<file path="src/rtl/present_object_controller_if.sv">
// Pixel-scan, spawn and collision bundle for one bonus present.
// slave is the controller side, master is the driver side.
interface present_object_controller_if;
    logic        startOfFrame;
    logic [10:0] pixelX;
    logic [10:0] pixelY;
    logic        spawn;
    logic [10:0] spawnX;
    logic        col_player_present;
    logic        col_rope_present;
    logic        presentRequest;
    logic [10:0] topLeftX;
    logic [10:0] topLeftY;
    logic        collected;
    logic        active;

    modport slave (
        input  startOfFrame, pixelX, pixelY, spawn, spawnX,
        input  col_player_present, col_rope_present,
        output presentRequest, topLeftX, topLeftY, collected, active
    );

    modport master (
        output startOfFrame, pixelX, pixelY, spawn, spawnX,
        output col_player_present, col_rope_present,
        input  presentRequest, topLeftX, topLeftY, collected, active
    );
endinterface

</file>
<file path="src/rtl/present_object_controller.sv">
// One bonus present: spawn, hang, fall, land, expire or collect.
// Collision strobes are latched per frame and consumed at startOfFrame.
module present_object_controller #(
    parameter int SIZE         = 32,
    parameter int START_Y      = 32,
    parameter int FLOOR_Y      = 448,
    parameter int FALL_SPEED   = 2,
    parameter int LIFETIME     = 300,
    parameter int BLINK_FRAMES = 64
) (
    input  logic                        clk,
    input  logic                        resetN,
    present_object_controller_if.slave  bus
);
    localparam logic [11:0] SZ      = 12'(SIZE);
    localparam logic [10:0] MAX_X   = 11'(640 - SIZE);
    localparam logic [10:0] START   = 11'(START_Y);
    localparam logic [11:0] LAND_Y  = 12'(FLOOR_Y - SIZE);
    localparam logic [11:0] FALL    = 12'(FALL_SPEED);
    localparam logic [8:0]  LIFE_LAST   = 9'(LIFETIME - 1);
    localparam logic [8:0]  BLINK_START = 9'(LIFETIME - BLINK_FRAMES);

    typedef enum logic [1:0] {IDLE, HANGING, FALLING, LANDED} state_e;

    state_e      state_q, state_d;
    logic [10:0] x_q, x_d;
    logic [10:0] y_q, y_d;
    logic [8:0]  life_q, life_d;
    logic        hit_p_q, hit_p_d;
    logic        hit_r_q, hit_r_d;
    logic        pend_q, pend_d;
    logic        coll_q, coll_d;
    logic [11:0] fall_sum;
    logic        visible;
    logic        in_x, in_y;

    assign fall_sum = {1'b0, y_q} + FALL;

    always_ff @(posedge clk or negedge resetN) begin
        if (!resetN) begin
            state_q <= IDLE;
            x_q     <= '0;
            y_q     <= '0;
            life_q  <= '0;
            hit_p_q <= 1'b0;
            hit_r_q <= 1'b0;
            pend_q  <= 1'b0;
            coll_q  <= 1'b0;
        end else begin
            state_q <= state_d;
            x_q     <= x_d;
            y_q     <= y_d;
            life_q  <= life_d;
            hit_p_q <= hit_p_d;
            hit_r_q <= hit_r_d;
            pend_q  <= pend_d;
            coll_q  <= coll_d;
        end
    end

    always_comb begin
        state_d = state_q;
        x_d     = x_q;
        y_d     = y_q;
        life_d  = life_q;
        coll_d  = 1'b0;
        hit_p_d = hit_p_q | bus.col_player_present;
        hit_r_d = hit_r_q | bus.col_rope_present;
        pend_d  = pend_q | (bus.spawn && state_q == IDLE);
        if (bus.startOfFrame) begin
            // Strobes arriving with the frame pulse carry over to the next frame
            hit_p_d = bus.col_player_present;
            hit_r_d = bus.col_rope_present;
            pend_d  = bus.spawn && state_q == IDLE;
            unique case (state_q)
                IDLE: begin
                    if (pend_q) begin
                        state_d = HANGING;
                        x_d     = (bus.spawnX > MAX_X) ? MAX_X : bus.spawnX;
                        y_d     = START;
                    end
                end
                HANGING: begin
                    if (hit_p_q) begin
                        state_d = IDLE;
                        coll_d  = 1'b1;
                    end else if (hit_r_q) begin
                        state_d = FALLING;
                    end
                end
                FALLING: begin
                    if (hit_p_q) begin
                        state_d = IDLE;
                        coll_d  = 1'b1;
                    end else if (fall_sum >= LAND_Y) begin
                        state_d = LANDED;
                        y_d     = LAND_Y[10:0];
                        life_d  = '0;
                    end else begin
                        y_d = fall_sum[10:0];
                    end
                end
                LANDED: begin
                    if (hit_p_q) begin
                        state_d = IDLE;
                        coll_d  = 1'b1;
                    end else if (life_q == LIFE_LAST) begin
                        state_d = IDLE;
                    end else begin
                        life_d = life_q + 9'd1;
                    end
                end
                default: state_d = IDLE;
            endcase
        end
    end

    always_comb begin
        visible = 1'b0;
        unique case (state_q)
            HANGING, FALLING: visible = 1'b1;
            LANDED:  visible = (life_q < BLINK_START) || !life_q[3];
            default: visible = 1'b0;
        endcase
    end

    assign in_x = ({1'b0, bus.pixelX} >= {1'b0, x_q})
               && ({1'b0, bus.pixelX} < ({1'b0, x_q} + SZ));
    assign in_y = ({1'b0, bus.pixelY} >= {1'b0, y_q})
               && ({1'b0, bus.pixelY} < ({1'b0, y_q} + SZ));

    assign bus.presentRequest = visible && in_x && in_y;
    assign bus.topLeftX       = x_q;
    assign bus.topLeftY       = y_q;
    assign bus.collected      = coll_q;
    assign bus.active         = (state_q != IDLE);
endmodule
</file>
<file path="src/flat_wrapper.sv">
// flat-port wrapper written by rule: the top's interface ports become plain ports
module present_object_controller_flat 
#(
    parameter int SIZE         = 32,
    parameter int START_Y      = 32,
    parameter int FLOOR_Y      = 448,
    parameter int FALL_SPEED   = 2,
    parameter int LIFETIME     = 300,
    parameter int BLINK_FRAMES = 64
)
  (clk, resetN, bus_startOfFrame, bus_pixelX, bus_pixelY, bus_spawn, bus_spawnX, bus_col_player_present, bus_col_rope_present, bus_presentRequest, bus_topLeftX, bus_topLeftY, bus_collected, bus_active);
  present_object_controller_if bus_i ();
  input  logic clk;
  input  logic resetN;
  input wire logic [$bits(bus_i.startOfFrame)-1:0] bus_startOfFrame;
  input wire logic [$bits(bus_i.pixelX)-1:0] bus_pixelX;
  input wire logic [$bits(bus_i.pixelY)-1:0] bus_pixelY;
  input wire logic [$bits(bus_i.spawn)-1:0] bus_spawn;
  input wire logic [$bits(bus_i.spawnX)-1:0] bus_spawnX;
  input wire logic [$bits(bus_i.col_player_present)-1:0] bus_col_player_present;
  input wire logic [$bits(bus_i.col_rope_present)-1:0] bus_col_rope_present;
  output wire logic [$bits(bus_i.presentRequest)-1:0] bus_presentRequest;
  output wire logic [$bits(bus_i.topLeftX)-1:0] bus_topLeftX;
  output wire logic [$bits(bus_i.topLeftY)-1:0] bus_topLeftY;
  output wire logic [$bits(bus_i.collected)-1:0] bus_collected;
  output wire logic [$bits(bus_i.active)-1:0] bus_active;
  assign bus_i.startOfFrame = bus_startOfFrame;
  assign bus_i.pixelX = bus_pixelX;
  assign bus_i.pixelY = bus_pixelY;
  assign bus_i.spawn = bus_spawn;
  assign bus_i.spawnX = bus_spawnX;
  assign bus_i.col_player_present = bus_col_player_present;
  assign bus_i.col_rope_present = bus_col_rope_present;
  assign bus_presentRequest = bus_i.presentRequest;
  assign bus_topLeftX = bus_i.topLeftX;
  assign bus_topLeftY = bus_i.topLeftY;
  assign bus_collected = bus_i.collected;
  assign bus_active = bus_i.active;
  present_object_controller #(.SIZE(SIZE), .START_Y(START_Y), .FLOOR_Y(FLOOR_Y), .FALL_SPEED(FALL_SPEED), .LIFETIME(LIFETIME), .BLINK_FRAMES(BLINK_FRAMES)) u_core (.clk(clk), .resetN(resetN), .bus(bus_i));
endmodule
</file>
<file path="config.mk">
export PLATFORM = asap7
export DESIGN_NAME = present_object_controller_flat
export DESIGN_NICKNAME = d
export VERILOG_FILES = /design/src/rtl/present_object_controller_if.sv /design/src/rtl/present_object_controller.sv /design/src/flat_wrapper.sv
export SDC_FILE = /design/constraint.sdc
export NUM_CORES = 1
export LEC_CHECK = 0
export ABC_AREA = 1
export BUFFER_PORTS_ARGS = -buffer_cell BUFx2_ASAP7_75t_R
export CORE_MARGIN = 1
export CORE_UTILIZATION = 57
export CORNER = BC
export DETAILED_ROUTE_END_ITERATION = 10
export GPL_ROUTABILITY_DRIVEN = 0
export PLACE_DENSITY_LB_ADDON = 0.3
export REMOVE_ABC_BUFFERS = 1
export SYNTH_ARGS = -nofsm -noshare
export SYNTH_HDL_FRONTEND = slang
export SYNTH_SLANG_ARGS = --single-unit
</file>
<file path="constraint.sdc">
# times in ps, capacitances in fF
create_clock -name clk -period 270 [get_ports clk]
set_input_delay 54 -clock clk [delete_from_list [all_inputs] [get_ports clk]]
set_output_delay 54 -clock clk [all_outputs]
set_load 1 [all_outputs]
</file>
Yosys cells after proc, flatten, opt, wreduce, memory -nomap -nowiden
Cells that the tools add are included.
{"block": "totals", "elab_cells": 76, "in_bits": 39, "out_inout_bits": 25, "regBits": 37}
{"block": "op_classes", "reduce_logical": 17, "order_cmp": 7, "n_eq_ne": 12, "n_addsub": 4, "n_mux": 25, "n_bitwise": 3}
{"operator": "two-way mux 11 bit", "count": 4}
{"operator": "two-way mux 9 bit", "count": 4}
{"operator": "adder 11 x 6 -> 12 bit (second input constant)", "count": 2}
{"operator": "< comparator 11 x 12 -> 1 bit", "count": 2}
{"operator": "greater-or-equal comparator 11 bit", "count": 2}
{"operator": "one-hot mux 11 bit (2 select lines)", "count": 1}
{"operator": "one-hot mux 9 bit (2 select lines)", "count": 1}
{"operator": "two-way mux 2 bit", "count": 7}
{"operator": "adder 11 x 2 -> 12 bit (second input constant)", "count": 1}
{"operator": "greater-or-equal comparator 12 x 9 -> 1 bit (second input constant)", "count": 1}
{"operator": "greater-than comparator 11 x 10 -> 1 bit (second input constant)", "count": 1}
{"operator": "adder 9 x 1 -> 9 bit (second input constant)", "count": 1}
{"operator": "equality test 9 bit (second input constant)", "count": 1}
{"operator": "< comparator 9 x 8 -> 1 bit (second input constant)", "count": 1}
{"operator": "!= test 3 x 1 -> 1 bit (second input constant)", "count": 3}
{"operator": "one-hot mux 2 bit (4 select lines)", "count": 1}
{"operator": "two-way mux 1 bit", "count": 6}
{"operator": "!= test 2 bit (second input constant)", "count": 3}
{"operator": "AND reduction 6 bit", "count": 1}
{"operator": "nonzero test 2 bit", "count": 3}
{"operator": "logical AND 1 bit", "count": 5}
{"operator": "AND reduction 5 bit", "count": 1}
{"operator": "equality test 2 bit (second input constant)", "count": 2}
{"operator": "!= test 2 x 1 -> 1 bit (second input constant)", "count": 2}
{"operator": "10 further kinds", "count": 12}

Longest topological paths before layout
Gate-level depths: netlist of the first run.
{"block": "depth", "ltp_word": 5, "mapped_depth": 11, "ltp_nobuf": 10}

Worst setup path after synthesis of the first run
Ideal clock, no wire load.
{"block": "synth_timing", "path_type": "register to output", "start": "register u_core.y_q[6], in the netlist u_core.bus.topLeftY[6]", "end": "output bus_presentRequest", "path_buffers": 0, "required_ps": 216.0, "path_slack_ps": 38.3, "stages_incl_launch_ff": 10, "arrival_time_ps": 177.7, "cell_sequence": "DFFASRHQNx1 NOR2x2 NAND2x1 XOR2x2 NOR2x1 NOR2x1 NAND2x1 NOR2x1 NAND2x1 NOR3x1"}
{"block": "synth_between", "elab_chain_len": 4, "word_cells_on_any_way": 5, "classes_between": "add/sub: 1; order compare: 2; reduce/logical: 2"}
{"item": "start: declaration", "line": "present_object_controller.sv:27", "source": "logic [10:0] y_q, y_d;"}
{"item": "start signal: assignment", "line": "present_object_controller.sv:52", "source": "y_q <= y_d;"}
{"item": "adder 11 x 6 -> 12 bit", "line": "present_object_controller.sv:130", "source": "&& ({1'b0, bus.pixelY} < ({1'b0, y_q} + SZ));"}
{"item": "< comparator 11 x 12 -> 1 bit", "line": "present_object_controller.sv:130"}
{"item": "logical AND 1 bit (*)", "line": "present_object_controller.sv:130"}
{"item": "logical AND 1 bit (*)", "line": "present_object_controller.sv:132", "source": "assign bus.presentRequest = visible && in_x && in_y;"}
{"item": "end: declaration", "line": "flat_wrapper.sv:22", "source": "output wire logic [$bits(bus_i.presentRequest)-1:0] bus_presentRequest;"}
Mark *: on every way between the ends. The rest lies on a longest branch, timed or not.

Worst setup path after layout of the first run
{"block": "layout_timing", "start": "register u_core.y_q[5], in the netlist u_core.bus.topLeftY[5]", "end": "output bus_presentRequest"}
Same word-level chain as after synthesis.

==> results of run 1 <==
per-layer routing:
| layer | routed length (um) | up-vias | track usage |
|---|---|---|---|
| M5 | 36 | 0 | 0.0295 |
| M1 | - | 1367 | - |
| M4 | 70 | 41 | 0.0231 |
| M3 | 400 | 192 | 0.174 |
| M7 | 0 | - | 0 |
| M6 | 0 | 0 | 0 |
| M2 | 288 | 1769 | 0.176 |
kinds of logic after synthesis:
family          count (synthesis)  synth area share
buf+inv                        76            0.0902
compound gates                 88             0.217
simple gates                  158             0.331
xor+xnor                       19            0.0684
fa+ha+maj                       4            0.0117
flops                          33             0.279
other cells                     2           0.00195
worst paths after layout:
kind	startpoint	endpoint	slack (ps)
worst min register to register	u_core.pend_q	u_core.pend_q	50
worst max-delay path	u_core.bus.topLeftY[5]	bus_presentRequest	-12
worst max register to register	u_core.bus.topLeftY[3]	u_core.life_q[6]	25
max in group asynchronous	resetN	u_core.life_q[7]	217
min in group asynchronous	resetN	u_core.bus.topLeftY[1]	31
worst min-delay path	bus_col_rope_present	u_core.hit_r_q	25
cell usage in the layout (no fill, tap or decap), drive strengths merged:
cell / n
AOI21: 17
NAND3: 5
AND3: 12
NOR2: 41
OAI21: 33
OA21: 7
OAI22: 2
NOR3: 3
TIEHI: 33
OR3: 2
OA22: 1
AND2: 18
XNOR2: 2
INV: 65
OR4: 2
AND4: 1
AO32: 1
OR2: 6
AO21: 22
AOI22: 4
XOR2: 17
DFFASRHQN: 33
TIELO: 4
OR5: 1
BUF: 83
AO22: 1
MAJ: 4
NAND2: 67
state kept, by name, indices dropped and copies added, names as in the netlist:
name                  flops
u_core.hit_r_q            1
u_core.state_q            2
u_core.bus.collected      1
u_core.life_q             9
u_core.hit_p_q            1
u_core.bus.topLeftX      10
u_core.bus.topLeftY       8
u_core.pend_q             1
cell type report:
| cell class | count | area (sq um) |
|---|---|---|
| tie cells | 37 | 1.62 |
| clock inverters | 1 | 0.0729 |
| repair buffers | 76 | 5.99 |
| well taps | 64 | 1.87 |
| clock buffers | 7 | 0.612 |
| multi-input cells | 269 | 28.2 |
| fillers | 429 | 22.4 |
| inverters | 64 | 2.81 |
| flip-flops and latches | 33 | 12.5 |
through the flow:
step / area (sq um) / power (W) / setup TNS [ps] / hold slack, ps
finish: 53.7 / 0.00109 / -12.0 / 24.6
global route: 53.7 / 0.00113 / -21.8 / 22.7
CTS: 53.5 / 0.00108 / -12.8 / 24.4
detailed placement: 51.7 / 0.000927 / 0 / 49.1
global placement: 51.7 / 0.000917 / 0 / 48.0
floorplan: 45.1 / 0.000800 / 0 / 37.1
power by group through the flow:
| stage | combinational (W) | sequential, W | clock (W) |
|---|---|---|---|
| 6_report | 0.000684 | 0.000292 | 0.000111 |
| 2_1_floorplan | 0.000497 | 0.000302 | 0 |
| 4_1_cts | 0.000673 | 0.000295 | 0.000112 |
| 5_1_grt | 0.000716 | 0.000297 | 0.000117 |
| 3_3_place_gp | 0.000610 | 0.000306 | 0 |
| 3_5_place_dp | 0.000619 | 0.000308 | 0 |
timing repair:
item | in CTS | in global routing
pin swaps | 3 | 1
resized for setup | 4 | 0
setup endpoints to repair | 1 | 1
setup buffers | 10 | 2
critical path: cells and delay by family, from the launching register on:
family | cells | cell delay [ps]
flops | 1 | 56
compound gates | 2 | 19
buf+inv | 2 | 33
simple gates | 3 | 27
xor+xnor | 2 | 54
==> load_flow_metrics.sql, run 1 <==
INSERT INTO impl_metrics (metric_group, metric, value, unit) VALUES
('synthesis', 'ys_seq_elements', '33', ''),
('sta', 'grt_setup_unrepaired', 'yes', ''),
('synthesis', 'avgSynthCellArea', '0.118', 'sq um'),
('grt', 'grt_remaining_overflow', '0', ''),
('pwr', 'power.static_leakage', '30.0', 'nW'),
('synthesis', 'yosysMostFrequentCell', 'NAND2x1_ASAP7_75t_R', ''),
('detailed_routing', 'viasPerCell', '6.11', ''),
('layout', 'final_cell_count_no_fill', '551', ''),
('synthesis', 'synth_area', '44.8', 'sq um'),
('sta', 'final.setup.worst_slack', '-12.0', 'ps'),
('synthesis', 'synth_cell_type_count', '35', ''),
('layout', 'final_net_count', '525', ''),
('grt', 'first_pass_grt_wire_length', '1.34', 'mm'),
('sta', 'clock.fmax', '3550', 'MHz'),
('detailed_routing', 'vias', '3369', ''),
('synthesis', 'synthTopCellsByCount', '64 x NAND2x1_ASAP7_75t_R, 63 x INVx1_ASAP7_75t_R, 38 x NOR2x1_ASAP7_75t_R', ''),
('run_status', 'violations_in_the_final_reports', 'negative setup slack', ''),
('sta', 'setup_viol_count_final', '1', ''),
('synthesis', 'synth.top_cell.area_share', '0.279', ''),
('sta', 'timing_max_transition_violations_final', '0', ''),
('clock_tree', 'htree_num_levels', '2', ''),
('clock_tree', 'cts_hold_buffers', '0', ''),
('grt', 'grt.total_usage', '0.0828', ''),
('clock_tree', 'tritoncts.num_buffers', '5', ''),
('sta', 'timing.final.crit_share', '1.04', ''),
('pwr', 'power.share.sequential', '0.269', ''),
('clock_tree', 'cts.root.buffer_cell', 'BUFx2_ASAP7_75t_R', ''),
('place', 'hpwlAfterDp', '634', 'um'),
('layout', 'n_antenna_cell', '0', ''),
('die', 'start_util', '0.589', ''),
('place', 'placement.setup.worst_slack', '17.6', 'ps'),
('pwr', 'vdd_ir_drop_max', '5.52', 'mV'),
('pwr', 'p_sw', '0.000500', 'W'),
('pwr', 'power.clock.fraction', '0.102', ''),
('setup_path', 'reg2reg_depth', '8', ''),
('sta', 'hold_viol_final', '0', ''),
('setup_path', 'timing.critical_path.arrival', '228', 'ps'),
('setup_path', 'setup.worst_path.end_class', 'output port', ''),
('clock_tree', 'clock_latency', '38', 'ps'),
('layout', 'final_core_utilization', '0.706', ''),
('setup_path', 'critical_path.startpoint_type', 'register', ''),
('detailed_routing', 'drtPass1Iterations', '2', ''),
('setup_path', 'critPathSlowestCell', 'DFFASRHQNx1_ASAP7_75t_R', ''),
('detailed_routing', 'totalWireLength', '794', 'um'),
('clock_tree', 'worst_setup_hold_path_clk_slew', '24', 'ps'),
('synthesis', 'cell_type_with_the_highest_aggregate_area_in_the_netlist', 'DFFASRHQNx1_ASAP7_75t_R', ''),
('setup_path', 'max_stage_delay', '56', 'ps'),
('pwr', 'power.switching_fraction', '0.460', ''),
('run_status', 'outcome', 'complete, but fails checks', ''),
('setup_path', 'setup.worst_path.class', 'register to output port', ''),
('die', 'std_cell_rows', '32', ''),
('clock_tree', 'tritoncts_clock_tree', 'built', ''),
('die', 'boundaryPins', '64', ''),
('detailed_routing', 'dr.first_iter.drc_count', '65', ''),
('pwr', 'p_int', '0.000587', 'W'),
('synthesis', 'async_flop_share', '1.00', ''),
('die', 'core-area', '76.0', 'sq um'),
('die', 'chipWidth', '10.9', 'um'),
('synthesis', 'ys.flop_type', 'DFFASRHQNx1_ASAP7_75t_R', ''),
('setup_path', 'worst-path-max-fanout', '4', ''),
('synthesis', 'synthTopCellsByArea', 'DFFASRHQNx1_ASAP7_75t_R 28%, NAND2x1_ASAP7_75t_R 13%, OAI21x1_ASAP7_75t_R 8.6%, NOR2x1_ASAP7_75t_R 7.4%, INVx1_ASAP7_75t_R 6.2%', ''),
('grt', 'grt_start_max_net_pins', '34', ''),
('layout', 'layout-drive-gt1-share', '0.300', ''),
('synthesis', 'yosys_warnings', '1', ''),
('layout', 'area_delta_synth_final', '19.9', '%'),
('detailed_routing', 'detail_route.drc_violations', '0', ''),
('clock_tree', 'cts.sink_count', '33', ''),
('pwr', 'power.combinational.fraction', '0.630', ''),
('place', 'dp_cells', '531', ''),
('die', 'fp.dieArea', '118', 'sq um'),
('die', 'die_span_y', '10.9', 'um');
No activity file was read; power rests on OpenSTA's default activity.
==> inputs of run 2 (changes only) <==
--- a/config.mk
+++ b/config.mk
@@ -5,10 +5,9 @@
 export SDC_FILE = /design/constraint.sdc
 export NUM_CORES = 1
 export LEC_CHECK = 0
-export ABC_AREA = 1
 export BUFFER_PORTS_ARGS = -buffer_cell BUFx2_ASAP7_75t_R
 export CORE_MARGIN = 1
-export CORE_UTILIZATION = 57
+export CORE_UTILIZATION = 56
 export CORNER = BC
 export DETAILED_ROUTE_END_ITERATION = 10
 export GPL_ROUTABILITY_DRIVEN = 0
==> run 2 against run 1 <==
Against the previous run: the run still ends with negative setup slack unresolved; sequential share of layout area grew 3.6 points; combinational power shrank 27%; cell area shrank 13%.
==> load_flow_metrics.sql, run 2 <==
INSERT INTO impl_metrics (metric_group, metric, value, unit) VALUES
('run_status', 'outcome', 'complete, but fails checks', ''),
('run_status', 'violations_in_the_final_reports', 'negative setup slack', ''),
('clock_tree', 'tritoncts_clock_tree', 'built', ''),
('synthesis', 'avgSynthCellArea', '0.128', 'sq um'),
('sta', 'timing_max_transition_violations_final', '0', ''),
('synthesis', 'sequential_fraction_of_the_synthesis_area', '0.328', ''),
('synthesis', 'yosysMostFrequentCell', 'INVx1_ASAP7_75t_R', ''),
('synthesis', 'ys.flop_type', 'DFFASRHQNx1_ASAP7_75t_R', ''),
('synthesis', 'cell_type_with_the_highest_aggregate_area_in_the_netlist', 'DFFASRHQNx1_ASAP7_75t_R', ''),
('synthesis', 'synth.top_cell.area_share', '0.328', ''),
('clock_tree', 'cts.root.buffer_cell', 'BUFx2_ASAP7_75t_R', ''),
('setup_path', 'critical_path.reg2reg.startpoint', 'u_core.bus.topLeftY[3]', ''),
('synthesis', 'synthTopCellsByCount', '40 x INVx1_ASAP7_75t_R, 33 x DFFASRHQNx1_ASAP7_75t_R, 26 x AO21x1_ASAP7_75t_R', ''),
('setup_path', 'critical_path.startpoint_type', 'register', ''),
('setup_path', 'worst-path-max-fanout', '9', ''),
('die', 'chipWidth', '10.3', 'um'),
('place', 'hpwlAfterDp', '602', 'um'),
('layout', 'final_net_count', '440', ''),
('layout', 'final_core_utilization', '0.699', ''),
('pwr', 'power.static_leakage', '25.8', 'nW'),
('layout', 'most-common-layout-cells', '62 x BUFx2_ASAP7_75t_R, 40 x INVx1_ASAP7_75t_R, 33 x DFFASRHQNx1_ASAP7_75t_R, 33 x TIEHIx1_ASAP7_75t_R, 26 x AO21x1_ASAP7_75t_R', ''),
('detailed_routing', 'totalWireLength', '730', 'um'),
('die', 'start_util', '0.574', ''),
('die', 'boundaryPins', '64', ''),
('grt', 'grt_start_max_net_pins', '34', ''),
('grt', 'grt_remaining_overflow', '0', ''),
('clock_tree', 'cts.sink_count', '33', ''),
('synthesis', 'async_flop_share', '1.00', ''),
('place', 'post_dp_cell_area', '45.6', 'sq um'),
('sta', 'final.setup_skew', '3.00', 'ps'),
('setup_path', 'worst-endpoint-required', '216', 'ps'),
('clock_tree', 'cts.path.max_buffers', '2', ''),
('die', 'die_span_y', '10.3', 'um'),
('grt', 'grt.total_usage', '0.0890', ''),
('layout', 'stdcell_area', '46.5', 'sq um'),
('sta', 'hold_viol_final', '0', ''),
('worst_hold_path', 'hold_path_startpoint', 'bus_col_rope_present', ''),
('die', 'std_cell_rows', '30', ''),
('synthesis', 'synth_area', '38.2', 'sq um'),
('sta', 'timing.final.crit_share', '1.10', ''),
('sta', 'setup_viol_count_final', '1', ''),
('sta', 'timing_worst_slew_pin_value', '113', 'ps'),
('layout', 'nFillCells', '388', ''),
('detailed_routing', 'detail_route.drc_violations', '0', ''),
('clock_tree', 'tritoncts.num_buffers', '5', ''),
('grt', 'first_global_vias', '2985', ''),
('detailed_routing', 'antenna_violating_nets_post_route', '0', ''),
('setup_path', 'setup.worst_path.end_class', 'output port', ''),
('clock_tree', 'cts_hold_buffers', '0', ''),
('worst_hold_path', 'hold_class', 'input pin to register', ''),
('layout', 'area_delta_synth_final', '21.6', '%'),
('detailed_routing', 'avgRoutedWirePerCell', '1.59', 'um'),
('die', 'core-area', '66.5', 'sq um'),
('clock_tree', 'worst_setup_hold_path_clk_slew', '21', 'ps'),
('layout', 'layout-drive-gt1-share', '0.385', ''),
('detailed_routing', 'vias', '3109', ''),
('sta', 'timing.setup.tns', '-28.2', 'ps'),
('sta', 'final.setup.worst_slack', '-28.2', 'ps'),
('layout', 'n_antenna_cell', '0', ''),
('sta', 'grt_setup_unrepaired', 'yes', ''),
('layout', 'final_common_cell', 'BUFx2_ASAP7_75t_R', ''),
('clock_tree', 'htree_num_levels', '2', ''),
('synthesis', 'ys_seq_elements', '33', ''),
('sta', 'timing.final.crit_period', '298', 'ps'),
('synthesis', 'synthTopCellsByArea', 'DFFASRHQNx1_ASAP7_75t_R 33%, AO21x1_ASAP7_75t_R 6.0%, INVx1_ASAP7_75t_R 4.6%, OR3x1_ASAP7_75t_R 4.1%, OA21x2_ASAP7_75t_R 4.0%', ''),
('place', 'place.port_buffers', '58', ''),
('sta', 'worst_slew_margin_relative_to_its_limit', '0.647', ''),
('detailed_routing', 'dr.first_iter.drc_count', '64', ''),
('detailed_routing', 'drtPass1Iterations', '3', ''),
('pwr', 'vdd_ir_drop_max', '4.50', 'mV'),
('clock_tree', 'clock_latency', '37', 'ps'),
('synthesis', 'yosys_warnings', '1', ''),
('run', 'max-cap-violations', '0', ''),
('sta', 'timing.hold.ws', '26.1', 'ps'),
('detailed_routing', 'viasPerCell', '6.76', ''),
('die', 'fp.dieArea', '105', 'sq um'),
('pwr', 'power_per_cell_area', '19200', 'nW/um^2'),
('setup_path', 'cp-startpoint', 'u_core.bus.topLeftX[5]', ''),
('setup_path', 'setup.worst_path.class', 'register to output port', ''),
('synthesis', 'synth_cell_type_count', '44', ''),
('sta', 'clock.fmax', '3350', 'MHz'),
('layout', 'largest_register_ffs', '10', ''),
('setup_path', 'timing.critical_path.arrival', '244', 'ps'),
('synthesis', 'post_synth_inst_count', '299', ''),
('grt', 'first_pass_grt_wire_length', '1.22', 'mm');
-- run 2: changes by cell type in the layout (fill, tap and decap cells not counted), sizes merged, moves of 17 or more --
| cell | change |
|---|---|
| INV | -25 |
| NAND2 | -50 |
| OAI21 | -26 |
| OR3 | +17 |
| NOR2 | -30 |
-- run 2: worst paths after layout --
path,endpoint,slack (ps),cells after the start
worst max-delay path,bus_presentRequest,-28,8
worst min-delay path,u_core.hit_r_q,26,2
worst max register to register,u_core.life_q[1],23,7
worst min register to register,u_core.life_q[1],47,1
max in group asynchronous,u_core.life_q[4],213,1
min in group asynchronous,u_core.life_q[1],29,1
-- run 2: kinds of logic (layout without fill, tap and decap cells) --
group,count (synthesis),in the layout,synth area share
simple gates,101,101,0.247
compound gates,95,95,0.292
buf+inv,56,122,0.0848
flops,33,33,0.328
fa+ha+maj,6,6,0.0206
xor+xnor,6,6,0.0252
other cells,2,37,0.00229
-- run 2: layer usage --
layer	wire length [um]	vias up	GRT usage
M1	-	1223	-
M2	249	1672	0.187
M3	365	163	0.188
M4	72	51	0.0259
M5	42	0	0.0311
M6	0	0	0
M7	0	-	0
-- run 2: timing repair --
item,4_1_cts,5_1_grt
pin swaps,0,1
setup buffers,2,0
endpoints found under the setup margin,1,1
resized for setup,1,0
-- run 2: worst max-delay path, stage by stage (launching register included) --
cell and delay (ps):
DFFASRHQNx1_ASAP7_75t_R 44, BUFx6f_ASAP7_75t_R 18, OR4x1_ASAP7_75t_R 36, OAI21x1_ASAP7_75t_R 15, AND4x1_ASAP7_75t_R 24, AND4x1_ASAP7_75t_R 20
OA211x2_ASAP7_75t_R 19, OA211x2_ASAP7_75t_R 19, BUFx3_ASAP7_75t_R 12
-- run 2: cell type report --
class,instances,area (sq um),share of cell area
Clock buffer,6,0.598,0.0129
Multi-Input combinational cell,208,22.4,0.481
Timing Repair Buffer,76,5.88,0.126
Tap cell,60,1.75,0.0377
Tie cell,37,1.62,0.0348
Inverter,40,1.75,0.0377
Sequential cell,33,12.5,0.269
-- run 2: where the power goes --
part	total (W)	switching [W]	internal (W)
combinational	0.000497	0.000247	0.000250
clock	0.000108	0.0000576	0.0000499
sequential	0.000286	0.0000618	0.000224
-- run 2: metrics by stage --
stage	std cells	setup WS (ps)	power (W)
after floorplan	318	18.2	0.000645
after global placement	452	3.74	0.000770
after detailed placement	452	3.28	0.000778
after CTS	460	-27.7	0.000892
after global routing	460	-36.2	0.000926
final	460	-28.2	0.000890
==> inputs of run 3 (changes only) <==
--- a/config.mk
+++ b/config.mk
@@ -6,6 +6,7 @@
 export NUM_CORES = 1
 export LEC_CHECK = 0
 export BUFFER_PORTS_ARGS = -buffer_cell BUFx2_ASAP7_75t_R
+export CORE_ASPECT_RATIO = 0.9
 export CORE_MARGIN = 1
 export CORE_UTILIZATION = 56
 export CORNER = BC
==> run 3 against run 2 <==
Against the previous run: the flow still finishes with violations (negative setup slack); final cell count is 0.87% lower; highest routed layer unchanged; largest cell class unchanged; clock skew is 0.082 ps higher; critical path type unchanged; combinational power is essentially flat.
==> load_flow_metrics.sql, run 3 (same netlist as run 2, synthesis figures left out) <==
INSERT INTO impl_metrics (metric_group, metric, value, unit) VALUES
('place', 'placement.setup.worst_slack', '2.74', 'ps'),
('setup_path', 'worst-endpoint-required', '216', 'ps'),
('clock_tree', 'cts.root.buffer_cell', 'BUFx2_ASAP7_75t_R', ''),
('layout', 'layout-drive-gt1-share', '0.385', ''),
('detailed_routing', 'dr.first_iter.drc_count', '118', ''),
('setup_path', 'setup.worst_path.class', 'register to output port', ''),
('grt', 'grt_start_max_net_pins', '34', ''),
('sta', 'setup_viol_count_final', '1', ''),
('setup_path', 'reg2reg_slack', '24', 'ps'),
('layout', 'final_core_utilization', '0.709', ''),
('clock_tree', 'cts.path.max_buffers', '2', ''),
('grt', 'first_pass_grt_wire_length', '1.24', 'mm'),
('clock_tree', 'cts.sink_count', '33', ''),
('die', 'start_util', '0.585', ''),
('clock_tree', 'tritoncts_clock_tree', 'built', ''),
('setup_path', 'worst-path-max-fanout', '8', ''),
('place', 'hpwlAfterDp', '608', 'um'),
('worst_hold_path', 'hold_class', 'input pin to register', ''),
('grt', 'first_global_vias', '2904', ''),
('detailed_routing', 'viasPerCell', '6.78', ''),
('run_status', 'violations_in_the_final_reports', 'negative setup slack', ''),
('setup_path', 'critical_path.startpoint_type', 'register', ''),
('setup_path', 'setup.worst_path.end_class', 'output port', ''),
('layout', 'final_common_cell', 'BUFx2_ASAP7_75t_R', ''),
('sta', 'timing.final.crit_period', '299', 'ps'),
('run_status', 'outcome', 'complete, but fails checks', ''),
('die', 'fp.dieArea', '105', 'sq um'),
('detailed_routing', 'antenna_violating_nets_post_route', '0', ''),
('layout', 'most-common-layout-cells', '63 x BUFx2_ASAP7_75t_R, 40 x INVx1_ASAP7_75t_R, 33 x DFFASRHQNx1_ASAP7_75t_R, 33 x TIEHIx1_ASAP7_75t_R, 26 x AO21x1_ASAP7_75t_R', ''),
('detailed_routing', 'm3RoutedLength', '357', 'um'),
('pwr', 'power.clock.fraction', '0.117', ''),
('clock_tree', 'clock_latency', '36', 'ps'),
('die', 'std_cell_rows', '28', ''),
('layout', 'n_antenna_cell', '0', ''),
('layout', 'area_delta_synth_final', '21.3', '%'),
('die', 'core-area', '65.3', 'sq um'),
('detailed_routing', 'avgRoutedWirePerCell', '1.64', 'um'),
('run', 'max-cap-violations', '0', ''),
('pwr', 'power.combinational.fraction', '0.561', ''),
('setup_path', 'timing.critical_path.arrival', '245', 'ps'),
('layout', 'nFillCells', '375', ''),
('sta', 'hold_viol_final', '0', ''),
('detailed_routing', 'detail_route.wirelength.m2', '264', 'um'),
('sta', 'timing_worst_slew_pin_value', '109', 'ps'),
('grt', 'grt_remaining_overflow', '0', ''),
('sta', 'grt_setup_unrepaired', 'yes', ''),
('sta', 'timing.final.crit_share', '1.11', ''),
('pwr', 'power.switching_fraction', '0.415', ''),
('sta', 'final.setup.worst_slack', '-29.1', 'ps'),
('layout', 'area_occupied_by_registers', '12.5', 'sq um'),
('pwr', 'power.static_leakage', '25.8', 'nW'),
('layout', 'final_net_count', '439', ''),
('layout', 'largest_register_ffs', '10', ''),
('clock_tree', 'worst_setup_hold_path_clk_slew', '21', 'ps'),
('place', 'place.port_buffers', '58', ''),
('pwr', 'vdd_ir_drop_max', '4.73', 'mV'),
('sta', 'timing_max_transition_violations_final', '0', ''),
('die', 'boundaryPins', '64', ''),
('pwr', 'power_per_cell_area', '19200', 'nW/um^2'),
('detailed_routing', 'drtPass1Iterations', '4', ''),
('detailed_routing', 'detail_route.drc_violations', '0', ''),
('pwr', 'power.share.sequential', '0.322', ''),
('grt', 'grt.total_usage', '0.0883', ''),
('die', 'chipWidth', '10.7', 'um'),
('layout', 'area_of_the_multi_input_gates', '22.4', 'sq um'),
('clock_tree', 'htree_num_levels', '2', ''),
('detailed_routing', 'vias', '3093', ''),
('die', 'die_span_y', '9.83', 'um'),
('detailed_routing', 'totalWireLength', '746', 'um'),
('pwr', 'p_sw', '0.000368', 'W'),
('sta', 'worst_slew_margin_relative_to_its_limit', '0.658', ''),
('clock_tree', 'tritoncts.num_buffers', '5', ''),
('sta', 'clock.fmax', '3340', 'MHz'),
('clock_tree', 'cts_hold_buffers', '0', ''),
('pwr', 'p_int', '0.000520', 'W'),
('sta', 'final.setup_skew', '3.08', 'ps'),
('detailed_routing', 'wl_m4', '81', 'um');
-- run 3: layout make-up --
| cell class | instances | share of cell area |
|---|---|---|
| inverter | 40 | 0.0378 |
| multi-input combinational | 208 | 0.483 |
| sequential | 33 | 0.270 |
| clock buffer | 7 | 0.0132 |
| tap | 56 | 0.0353 |
| tie | 37 | 0.0349 |
| timing repair buffer | 75 | 0.126 |
-- run 3: timing repair --
item	CTS	global route
setup buffers	1	0
pin swaps	4	0
endpoints found under the setup margin	1	1
endpoints found under the hold margin	0	0
resized for setup	1	0
-- run 3: stage by stage --
| stage | total power [W] | setup TNS (ps) | cell area, sq um | hold WS [ps] | std cells |
|---|---|---|---|---|---|
| after floorplan | 0.000645 | 0 | 38.2 | 37.1 | 318 |
| after global placement | 0.000773 | 0 | 45.5 | 46.3 | 448 |
| after detailed placement | 0.000781 | 0 | 45.5 | 47.4 | 448 |
| after CTS | 0.000889 | -28.9 | 46.3 | 25.8 | 456 |
| after global routing | 0.000923 | -37.2 | 46.3 | 23.5 | 456 |
| final | 0.000888 | -29.1 | 46.3 | 26.3 | 456 |
-- run 3: final timing paths --
kind                       cells past startpoint                   start            endpoint
hold reg to reg                                1        u_core.life_q[1]    u_core.life_q[1]
setup / recovery                               8  u_core.bus.topLeftX[5]  bus_presentRequest
max in group asynchronous                      1                  resetN    u_core.life_q[3]
min in group asynchronous                      1                  resetN    u_core.life_q[1]
setup reg to reg                               7  u_core.bus.topLeftY[3]    u_core.life_q[1]
hold / removal                                 2    bus_col_rope_present      u_core.hit_r_q
-- run 3: power groups by stage --
stage	combinational [W]	sequential (W)	clock, W
floorplan	0.000329	0.000316	0
global placement	0.000480	0.000293	0
detailed placement	0.000486	0.000295	0
CTS	0.000498	0.000286	0.000105
global route	0.000523	0.000290	0.000111
finish	0.000498	0.000286	0.000104
-- run 3: routing by layer --
metal / vias to the layer above / part of all wire / GRT usage
M1: 1222 / - / -
M5: 0 / 0.058 / 0.0346
M6: 0 / 0 / 0
M7: - / 0 / 0
M2: 1633 / 0.35 / 0.202
M4: 47 / 0.11 / 0.0270
M3: 191 / 0.48 / 0.170
-- run 3: worst max-delay path, cell delays in order, from the launching register on --
cell	delay, ps
DFFASRHQNx1_ASAP7_75t_R	48
BUFx6f_ASAP7_75t_R	19
OR4x1_ASAP7_75t_R	33
OAI21x1_ASAP7_75t_R	15
AND4x1_ASAP7_75t_R	23
AND4x1_ASAP7_75t_R	20
OA211x2_ASAP7_75t_R	19
OA211x2_ASAP7_75t_R	19
BUFx3_ASAP7_75t_R	12
